[src/rtl/rr_arb4.sv]
// Four-requester round-robin arbiter with registered one-hot grant, hold-time limit
// and a mandatory one-cycle bubble between owners.
module rr_arb4 #(
    parameter int unsigned HOLD_MAX = 8
) (
    input  logic       clk,
    input  logic       rst,
    input  logic       en,
    input  logic [3:0] req,
    input  logic       rel,
    output logic [3:0] gnt,
    output logic [1:0] gnt_idx,
    output logic       gnt_vld,
    output logic       tmo
);

    localparam int unsigned CW = $clog2(HOLD_MAX);

    typedef enum logic [1:0] {
        StIdle,
        StBusy,
        StGap
    } state_e;

    state_e        state;
    logic [1:0]    last;
    logic [CW-1:0] cnt;

    logic          win_found;
    logic [1:0]    win_idx;
    logic [1:0]    cand;

    // Search last+1, last+2, last+3, last+0; the 2-bit add provides the 3->0 wrap.
    always_comb begin
        win_found = 1'b0;
        win_idx   = 2'd0;
        cand      = 2'd0;
        for (int unsigned k = 1; k <= 4; k++) begin
            cand = last + 2'(k);
            if (!win_found && req[cand]) begin
                win_found = 1'b1;
                win_idx   = cand;
            end
        end
    end

    always_ff @(posedge clk) begin
        if (rst) begin
            state   <= StIdle;
            gnt     <= 4'b0000;
            gnt_idx <= 2'd0;
            gnt_vld <= 1'b0;
            tmo     <= 1'b0;
            last    <= 2'd3;
            cnt     <= '0;
        end else begin
            tmo <= 1'b0;
            case (state)
                StIdle: begin
                    if (en && win_found) begin
                        gnt     <= 4'b0001 << win_idx;
                        gnt_idx <= win_idx;
                        gnt_vld <= 1'b1;
                        last    <= win_idx;
                        cnt     <= '0;
                        state   <= StBusy;
                    end
                end
                StBusy: begin
                    if (!en) begin
                        gnt     <= 4'b0000;
                        gnt_idx <= 2'd0;
                        gnt_vld <= 1'b0;
                        state   <= StIdle;
                    end else if (rel || !req[gnt_idx]) begin
                        gnt     <= 4'b0000;
                        gnt_idx <= 2'd0;
                        gnt_vld <= 1'b0;
                        state   <= StGap;
                    end else if (cnt == CW'(HOLD_MAX - 1)) begin
                        gnt     <= 4'b0000;
                        gnt_idx <= 2'd0;
                        gnt_vld <= 1'b0;
                        tmo     <= 1'b1;
                        state   <= StGap;
                    end else begin
                        cnt <= cnt + CW'(1);
                    end
                end
                StGap: begin
                    state <= StIdle;
                end
                default: begin
                    state <= StIdle;
                end
            endcase
        end
    end

endmodule

[config.mk]
export PLATFORM = asap7
export DESIGN_NAME = rr_arb4
export DESIGN_NICKNAME = d
export VERILOG_FILES = /design/src/rtl/rr_arb4.sv
export SDC_FILE = /design/constraint.sdc
export NUM_CORES = 1
export LEC_CHECK = 0
export BUFFER_PORTS_ARGS = -buffer_cell BUFx2_ASAP7_75t_R
export CORE_MARGIN = 1
export CORE_UTILIZATION = 54
export CORNER = WC
export CTS_CLUSTER_DIAMETER = 5
export DETAILED_ROUTE_END_ITERATION = 12
export PLACE_DENSITY = 0.84
export SLEW_MARGIN = 0
export SYNTH_ARGS = -nofsm -noshare
export SYNTH_HDL_FRONTEND = slang
export SYNTH_SLANG_ARGS = --single-unit
[constraint.sdc]
# times in ps, capacitances in fF
create_clock -name clk -period 470 [get_ports clk]
set_input_delay 94 -clock clk [delete_from_list [all_inputs] [get_ports clk]]
set_output_delay 94 -clock clk [all_outputs]
set_load 5 [all_outputs]
==> results of run 1 <==
==> area by class of cell <==
cell class / instances / area [um2]
Inverter: 18 / 0.8165
Sequential cell: 15 / 4.374
Fill cell: 117 / 6.007
Clock buffer: 4 / 0.2916
Timing Repair Buffer: 15 / 1.094
Multi-Input combinational cell: 57 / 6.080
Tap cell: 32 / 0.9331
==> worst max path at each step <==
stage                to  slack [ps]
floorplan           tmo          75
global placement    tmo          50
detailed placement  tmo          45
CTS                 tmo          58
global route        tmo          44
finish              tmo          57
==> per-stage QoR <==
stage               hold slack [ps]  instances  power [mW]  utilization  cell area, um2
floorplan                     74.33         93     0.04616            -           11.50
CTS                           65.90        141     0.06401       0.6935           13.59
detailed placement            76.62        137     0.04916       0.6786           13.30
global route                  64.31        141     0.06579       0.6935           13.59
global placement              76.30        137     0.04894       0.6786           13.30
finish                        66.82        141     0.06371       0.6935           13.59
==> per-layer routing <==
| layer | up-vias | track usage | share of wire |
|---|---|---|---|
| M1 | 355 | - | - |
| M3 | 56 | 0.1265 | 0.47 |
| M6 | 0 | 0 | 0 |
| M7 | - | 0 | 0 |
| M4 | 12 | 0.02255 | 0.11 |
| M5 | 0 | 0.03614 | 0.049 |
| M2 | 431 | 0.1298 | 0.36 |
==> placed cells by master (no fill, tap or decap) <==
cell	instances
OA211x2	3
NAND2x1	9
OR5x2	1
AND4x2	1
OR4x1	3
OAI21x1	2
OR5x1	1
OA21x2	3
INVx1	16
NOR2x1	1
AOI221x1	1
AOI21x1	2
OR3x1	3
NOR3x1	1
AOI211x1	1
AND5x1	1
AO21x1	10
INVx2	2
AND2x2	3
AO32x1	1
NAND3x1	1
AND3x1	3
OA22x2	1
OR2x2	1
DFFHQNx1	15
BUFx2	19
OAI22x1	4
==> where the power goes <==
part           internal, mW  switching (mW)
sequential           0.0318         0.00148
clock               0.00672         0.00900
combinational       0.00604         0.00853
==> critical path, cell delays in order, from the launching register on <==
cell and delay [ps]:
DFFHQNx1 117, NAND2x1 22, OA211x2 57, OR5x2 102
OR5x1 83, INVx2 14
==> sequential cells by signal (all words and copies together) (netlist names) <==
name	cells
state	2
last	2
cnt	3
gnt	4
gnt_idx	2
gnt_vld	1
tmo	1
==> logic make-up after synthesis <==
logic type | after synthesis | synth area share
buffers and inverters | 21 | 0.09125
AND/OR/NAND/NOR | 29 | 0.2484
flip-flops | 15 | 0.3802
AO/OA/AOI/OAI | 28 | 0.2801
==> impl_metrics.yaml, run 1 <==
sta:
  finalCritPeriodShare: 0.8789
  finClkSkew_ps: 4.219
  finalSetupViolCount: 0
  rsz0062_at_grt: "false"
  hold_viol: 0
  fin_ws_ps: 56.94
  setup_tns_ps: 0
  max_slew.worst_pin.slew_ps: 106.2
  min_period_ps: 413.1
  fmax_ghz: 2.421
  drv_slew: 0
  max_slew_margin: 0.6680
route:
  wl_um: 203
  firstDrtPassIters: 2
  drc_errors: 0
  ant_nets: 0
  drt_iter0_markers: 4
  route.m3.wl_um: 95
  via_per_inst: 6.057
  num_vias: 854
  wl_per_cell_um: 1.440
  wl_m4_um: 23
  m2Wirelength_um: 74
clocking:
  cts_buffers: 3
  postCtsSetupBuffers: 0
  insertion_delay_ps: 63
  clk_path_buf_depth: 2
  cts_resized: 0
  clk_pin_slew_worst_paths_ps: 40
  cts_root_buf: "BUFx2"
  cts_hold_buf: 0
  clock-sinks: 15
  tritoncts: "done"
  htreeDepth: 1
critical_path:
  startpoint_type: "register"
  r2r_cells: 5
  rr_endpoint: "tmo"
  worst_ep_arrival_time_ps: 458
  rrSetupSlack_ps: 57
  critical_path_class: "register to register"
  crit_start: "gnt_idx[1]"
  reg2reg_from: "gnt_idx[1]"
  worstSetupEndpointType: "register"
  crit_fanout: 6
  cp.required_ps: 515
run_status:
  status: "completed"
worst_hold_path:
  hold_end: "state[0]"
  holdCritStartpoint: "rst"
  hold_depth: 2
  hp-class: "primary input to register"
synth:
  synth_area_leader_cell: "DFFHQNx1"
  ys_seq_area_frac: 0.3802
  synth_nets: 101
  synth.most_common_cell: "INVx1"
  ys.flop_type: "DFFHQNx1"
  synth_commonest_cells: "INVx1, DFFHQNx1, AO21x1"
  async_flop_share: 0
  synth_area_leaders: "DFFHQNx1, AO21x1, NAND2x1"
  synth_area_um2: 11.50
  yosysUniqueCellTypes: 28
  synth_cells: 93
  synth_top_area_frac: 0.3802
  syn_avg_cell_area_um2: 0.1237
  synth_seq_cells: 15
  yosysWarnings: 1
grt:
  grt_start_max_net_pins: 11
  grt_pass1_wl_um: 344
  gr-total-overflow: 0
  grt_pass1_vias: 843
  grt_use_total: 0.06434
finish:
  area_delta_synth_final_pct: 18.12
  insertedDiodeCount: 0
  drive_gt1_frac: 0.3119
  fin_nets: 118
power_and_ir_drop:
  p_leak_nw: 149.7
  powerDensity_nw_per_um2: 4689
  peakVddDrop_mv: 1.735
placement:
  io_buffers: 15
  place.gp.congestion: 0.4785
  pre_cts_ws_ps: 44.86
  dp_hpwl_um: 162
floorplan:
  start_util: 0.5871
  die_x_um: 6.615
  dieArea_um2: 43.76
  io_pins: 16
  die_h_um: 6.615
  fp-row-count: 16
  core-area_um2: 19.60
run:
  drv_cap: 0
No activity file was read; power rests on OpenSTA's default activity.
==> inputs of run 2 (changes only) <==
Settings changed: CORE_ASPECT_RATIO set to 1.4, CORE_UTILIZATION 54 to 44, PLACE_DENSITY 0.84 to 0.72.
==> run 2 against run 1 <==
Cell count rose by 8.5%; sequential power about the same; total power grew 9.6%; non-clock buffer count is the same; worst hold slack got worse by 7.0 ps.
==> impl_metrics.yaml, run 2 (synthesized netlist as in run 1, its figures left out) <==
run_status:
  status: "completed"
floorplan:
  core-area_um2: 25.34
  die_x_um: 6.321
  io_pins: 16
  die_h_um: 8.049
  dieArea_um2: 50.88
  start_util: 0.4540
  fp-row-count: 22
route:
  ant_nets: 0
  wl_per_cell_um: 1.261
  drc_errors: 0
  num_vias: 838
  wl_um: 193
  drt_iter0_markers: 17
  firstDrtPassIters: 2
  via_per_inst: 5.477
clocking:
  cts_buffers: 3
  clock-sinks: 15
  htreeDepth: 1
  postCtsSetupBuffers: 0
  cts_resized: 0
  clk_path_buf_depth: 2
  cts_hold_buf: 0
  tritoncts: "done"
  clk_pin_slew_worst_paths_ps: 45
  cts_root_buf: "BUFx2"
  insertion_delay_ps: 65
placement:
  io_buffers: 15
  dp_hpwl_um: 154
  dp.cells: 149
  pre_cts_ws_ps: 47.97
  place.gp.congestion: 0.4632
finish:
  area_delta_synth_final_pct: 22.30
  final_cell_mix: "BUFx2, INVx1, DFFHQNx1"
  top_register: "gnt"
  reg_top3: "gnt x4, cnt x3"
  instances_no_fill: 153
  drive_gt1_frac: 0.3119
  largest_reg_flops: 4
  ff_latch_area_um2: 4.374
  mostFrequentLayoutCell: "BUFx2"
  fin_nets: 118
  multi_input_area_um2: 6.080
  insertedDiodeCount: 0
  fillers: 146
grt:
  grt_pass1_wl_um: 330
  grt_use_total: 0.05039
  gr-total-overflow: 0
  gr-usage-m2: 0.1033
  grt_start_max_net_pins: 11
  gr-max-usage-layer: "M2"
  grt_pass1_vias: 824
  use_m4: 0.01780
  use_m3: 0.09897
critical_path:
  cp_slowest_cell: "DFFHQNx1"
  reg2reg_from: "gnt_idx[1]"
  critical_path_class: "register to register"
  crit_start: "gnt_idx[1]"
  crit_buf_inv: 1
  path_depth: 5
  startpoint_type: "register"
  crit_chain: "NAND2x1 > OA211x2 > OR5x2 > OR5x1 > INVx2"
  rrSetupSlack_ps: 57
  worstSetupEndpointType: "register"
  max_stage_delay_ps: 117
  crit_fanout: 6
  worst_ep_arrival_time_ps: 459
  critPathTopFamily: "simple AND/OR/NAND/NOR gates"
  cp.required_ps: 516
  rr_endpoint: "tmo"
  r2r_cells: 5
  endpoint: "tmo"
sta:
  fin_ws_ps: 57.06
  setup_tns_ps: 0
  rsz0062_at_grt: "false"
  drv_slew: 0
  finClkSkew_ps: 5.673
  min_period_ps: 412.9
  max_slew_margin: 0.6615
  hold_viol: 0
  max_slew.worst_pin.slew_ps: 108.3
  finalCritPeriodShare: 0.8786
  fmax_ghz: 2.422
  finalSetupViolCount: 0
power_and_ir_drop:
  switching_share: 0.2834
  power_frac_comb: 0.210
  p_leak_nw: 153.0
  powerDensity_nw_per_um2: 4963
  clock_power_share: 0.314
  peakVddDrop_mv: 2.056
  pwr-share-seq: 0.476
  p_total_mw: 0.06983
  switching_power_mw: 0.01979
  p_int_mw: 0.04989
run:
  drv_cap: 0
worst_hold_path:
  hp-class: "primary input to register"
  hold_depth: 2
==> run 2: cell count changes in the layout (fill, tap and decap cells not counted) <==
cell / previous run / this run
BUFx10: 0 / 1
BUFx2: 19 / 18
==> run 2: worst min-delay path by stage <==
stage	startpoint	to	slack [ps]
6_report	rst	gnt_idx[0]	60
4_1_cts	rst	gnt_idx[0]	60
2_1_floorplan	gnt[1]	gnt[1]	74
5_1_grt	rst	state[0]	57
3_3_place_gp	gnt[1]	gnt[1]	77
3_5_place_dp	gnt[1]	gnt[1]	77
==> run 2: area by class of cell <==
cell class | instances | share of cell area
inverter | 18 | 0.05803
multi-input combinational | 57 | 0.4321
sequential | 15 | 0.3109
tap | 44 | 0.09119
clock buffer | 4 | 0.03005
timing repair buffer | 15 | 0.07772
==> run 2: through the flow <==
stage / utilization / hold WS (ps) / instance area (um2)
after global routing: 0.5552 / 57.31 / 14.07
after floorplan: - / 74.33 / 11.50
after detailed placement: 0.5386 / 76.80 / 13.65
after global placement: 0.5386 / 76.54 / 13.65
final: 0.5552 / 59.84 / 14.07
after CTS: 0.5552 / 59.85 / 14.07
==> run 2: metal layers <==
metal	vias to the layer above	wire [um]
M2	419	72
M1	355	-
M7	-	0
M6	0	0
M4	12	15
M3	52	96
M5	0	8
==> run 2: power groups by stage <==
| stage | clock, mW | combinational, mW | sequential, mW |
|---|---|---|---|
| 6_report | 0.0220 | 0.0146 | 0.0332 |
| 2_1_floorplan | 0 | 0.0118 | 0.0343 |
| 5_1_grt | 0.0231 | 0.0154 | 0.0334 |
| 3_3_place_gp | 0 | 0.0146 | 0.0345 |
| 4_1_cts | 0.0221 | 0.0147 | 0.0333 |
| 3_5_place_dp | 0 | 0.0147 | 0.0345 |
==> inputs of run 3 (changes only) <==
Clock period 470 ps to 420 ps, I/O delays scaled along.
==> run 3 against run 2 <==
First-iteration DRC count is 65% higher; clock skew increased by 1.8 ps; maximum frequency rose by 1.6%; via count grew 6.4%; global-route usage rose by 0.24 points; routed wire length grew 6.7%; critical path depth did not move; total power is 12% higher; register-to-register slack lost 44 ps; largest cell class unchanged; largest power group unchanged.
==> impl_metrics.yaml, run 3 (synthesized netlist as in run 1, its figures left out) <==
route:
  wl_per_cell_um: 1.288
  ant_nets: 0
  num_vias: 892
  drt_iter0_markers: 28
  firstDrtPassIters: 3
  via_per_inst: 5.575
  drc_errors: 0
  wl_um: 206
clocking:
  clk_pin_slew_worst_paths_ps: 45
  cts_buffers: 3
  cts_hold_buf: 0
  clk_path_buf_depth: 2
  cts_root_buf: "BUFx2"
  tritoncts: "done"
  htreeDepth: 1
  cts_resized: 0
  insertion_delay_ps: 65
  postCtsSetupBuffers: 0
  clock-sinks: 15
finish:
  insertedDiodeCount: 0
  top_register: "gnt"
  fin_util: 0.5754
  reg_top3: "gnt x4, cnt x3"
  final_cell_mix: "BUFx2, INVx1, DFFHQNx1"
  area_delta_synth_final_pct: 26.74
  drive_gt1_frac: 0.3534
  mostFrequentLayoutCell: "BUFx2"
  instances_no_fill: 160
  fillers: 142
  largest_reg_flops: 4
  fin_nets: 125
  fin_area_um2: 14.58
floorplan:
  fp-row-count: 22
  core-area_um2: 25.34
  io_pins: 16
  die_x_um: 6.321
  dieArea_um2: 50.88
  die_h_um: 8.049
  start_util: 0.4540
critical_path:
  endpoint: "tmo"
  crit_chain: "NAND2x1 > OA211x2 > OR5x2 > OR5x1 > INVx2"
  rr_endpoint: "tmo"
  cp_slowest_cell: "DFFHQNx1"
  worstSetupEndpointType: "register"
  r2r_cells: 5
  crit_fanout: 5
  cp.required_ps: 463
  worst_ep_arrival_time_ps: 450
  rrSetupSlack_ps: 14
  crit_start: "gnt_idx[1]"
  critical_path_class: "register to register"
  max_stage_delay_ps: 110
  reg2reg_from: "gnt_idx[1]"
  startpoint_type: "register"
sta:
  fin_ws_ps: 13.51
  drv_slew: 0
  fmax_ghz: 2.460
  finalCritPeriodShare: 0.9678
  max_slew_margin: 0.7100
  hold_viol: 0
  finClkSkew_ps: 7.486
  setup_tns_ps: 0
  rsz0062_at_grt: "false"
  finalSetupViolCount: 0
  max_slew.worst_pin.slew_ps: 92.79
  min_period_ps: 406.5
grt:
  grt_start_max_net_pins: 11
  gr-max-usage-layer: "M3"
  grt_use_total: 0.05279
  use_m4: 0.01618
  gr-usage-m2: 0.1007
  grt_pass1_wl_um: 349
  gr-total-overflow: 0
  use_m3: 0.1153
  grt_pass1_vias: 854
placement:
  pre_cts_ws_ps: 11.22
  dp_hpwl_um: 170.9
  dp.cells: 156
  io_buffers: 15
  placed_area_um2: 14.16
  place.gp.congestion: 0.4643
worst_hold_path:
  hp-class: "primary input to register"
power_and_ir_drop:
  peakVddDrop_mv: 2.187
  powerDensity_nw_per_um2: 5378
  p_leak_nw: 162.0
run:
  drv_cap: 0
run_status:
  status: "completed"
run 3: cell type report:
cell class | count | area [um2] | share of cell area
multi-input combinational | 57 | 6.080 | 0.4170
sequential | 15 | 4.374 | 0.3000
timing repair buffer | 22 | 1.604 | 0.1100
tap | 44 | 1.283 | 0.08800
inverter | 18 | 0.8165 | 0.05600
clock buffer | 4 | 0.4228 | 0.02900
run 3: critical path: cells and delay by family (launching register included):
family | cells | cell delay [ps]
AND/OR/NAND/NOR | 3 | 204
flip-flops | 1 | 110
AO/OA/AOI/OAI | 1 | 56
buffers and inverters | 1 | 14
run 3: through the flow:
stage	hold slack [ps]	total power, mW
after floorplan	74.33	0.05163
after global placement	76.41	0.05565
after detailed placement	77.46	0.05586
after CTS	50.78	0.07921
after global routing	49.62	0.08107
final	51.76	0.07842
run 3: per-layer routing:
layer	part of all wire	wire [um]
M2	0.35	73
M3	0.53	110
M4	0.058	12
M5	0.044	9
M6	0	0
M7	0	0
run 3: how the worst min path moves through the flow:
| stage | startpoint | to | slack, ps | cells past startpoint |
|---|---|---|---|---|
| after global routing | rst | state[0] | 50 | 2 |
| after global placement | gnt[1] | gnt[1] | 76 | 1 |
| after floorplan | gnt[1] | gnt[1] | 74 | 1 |
| final | rst | state[0] | 52 | 2 |
| after detailed placement | gnt[0] | gnt[0] | 77 | 1 |
| after CTS | rst | gnt_idx[0] | 51 | 2 |
run 3: report_power, final:
part	switching [mW]	leakage (nW)	internal, mW
combinational	0.00982	114	0.00732
sequential	0.00150	40.6	0.0356
clock	0.0105	7.07	0.0135
total	0.0219	162	0.0564
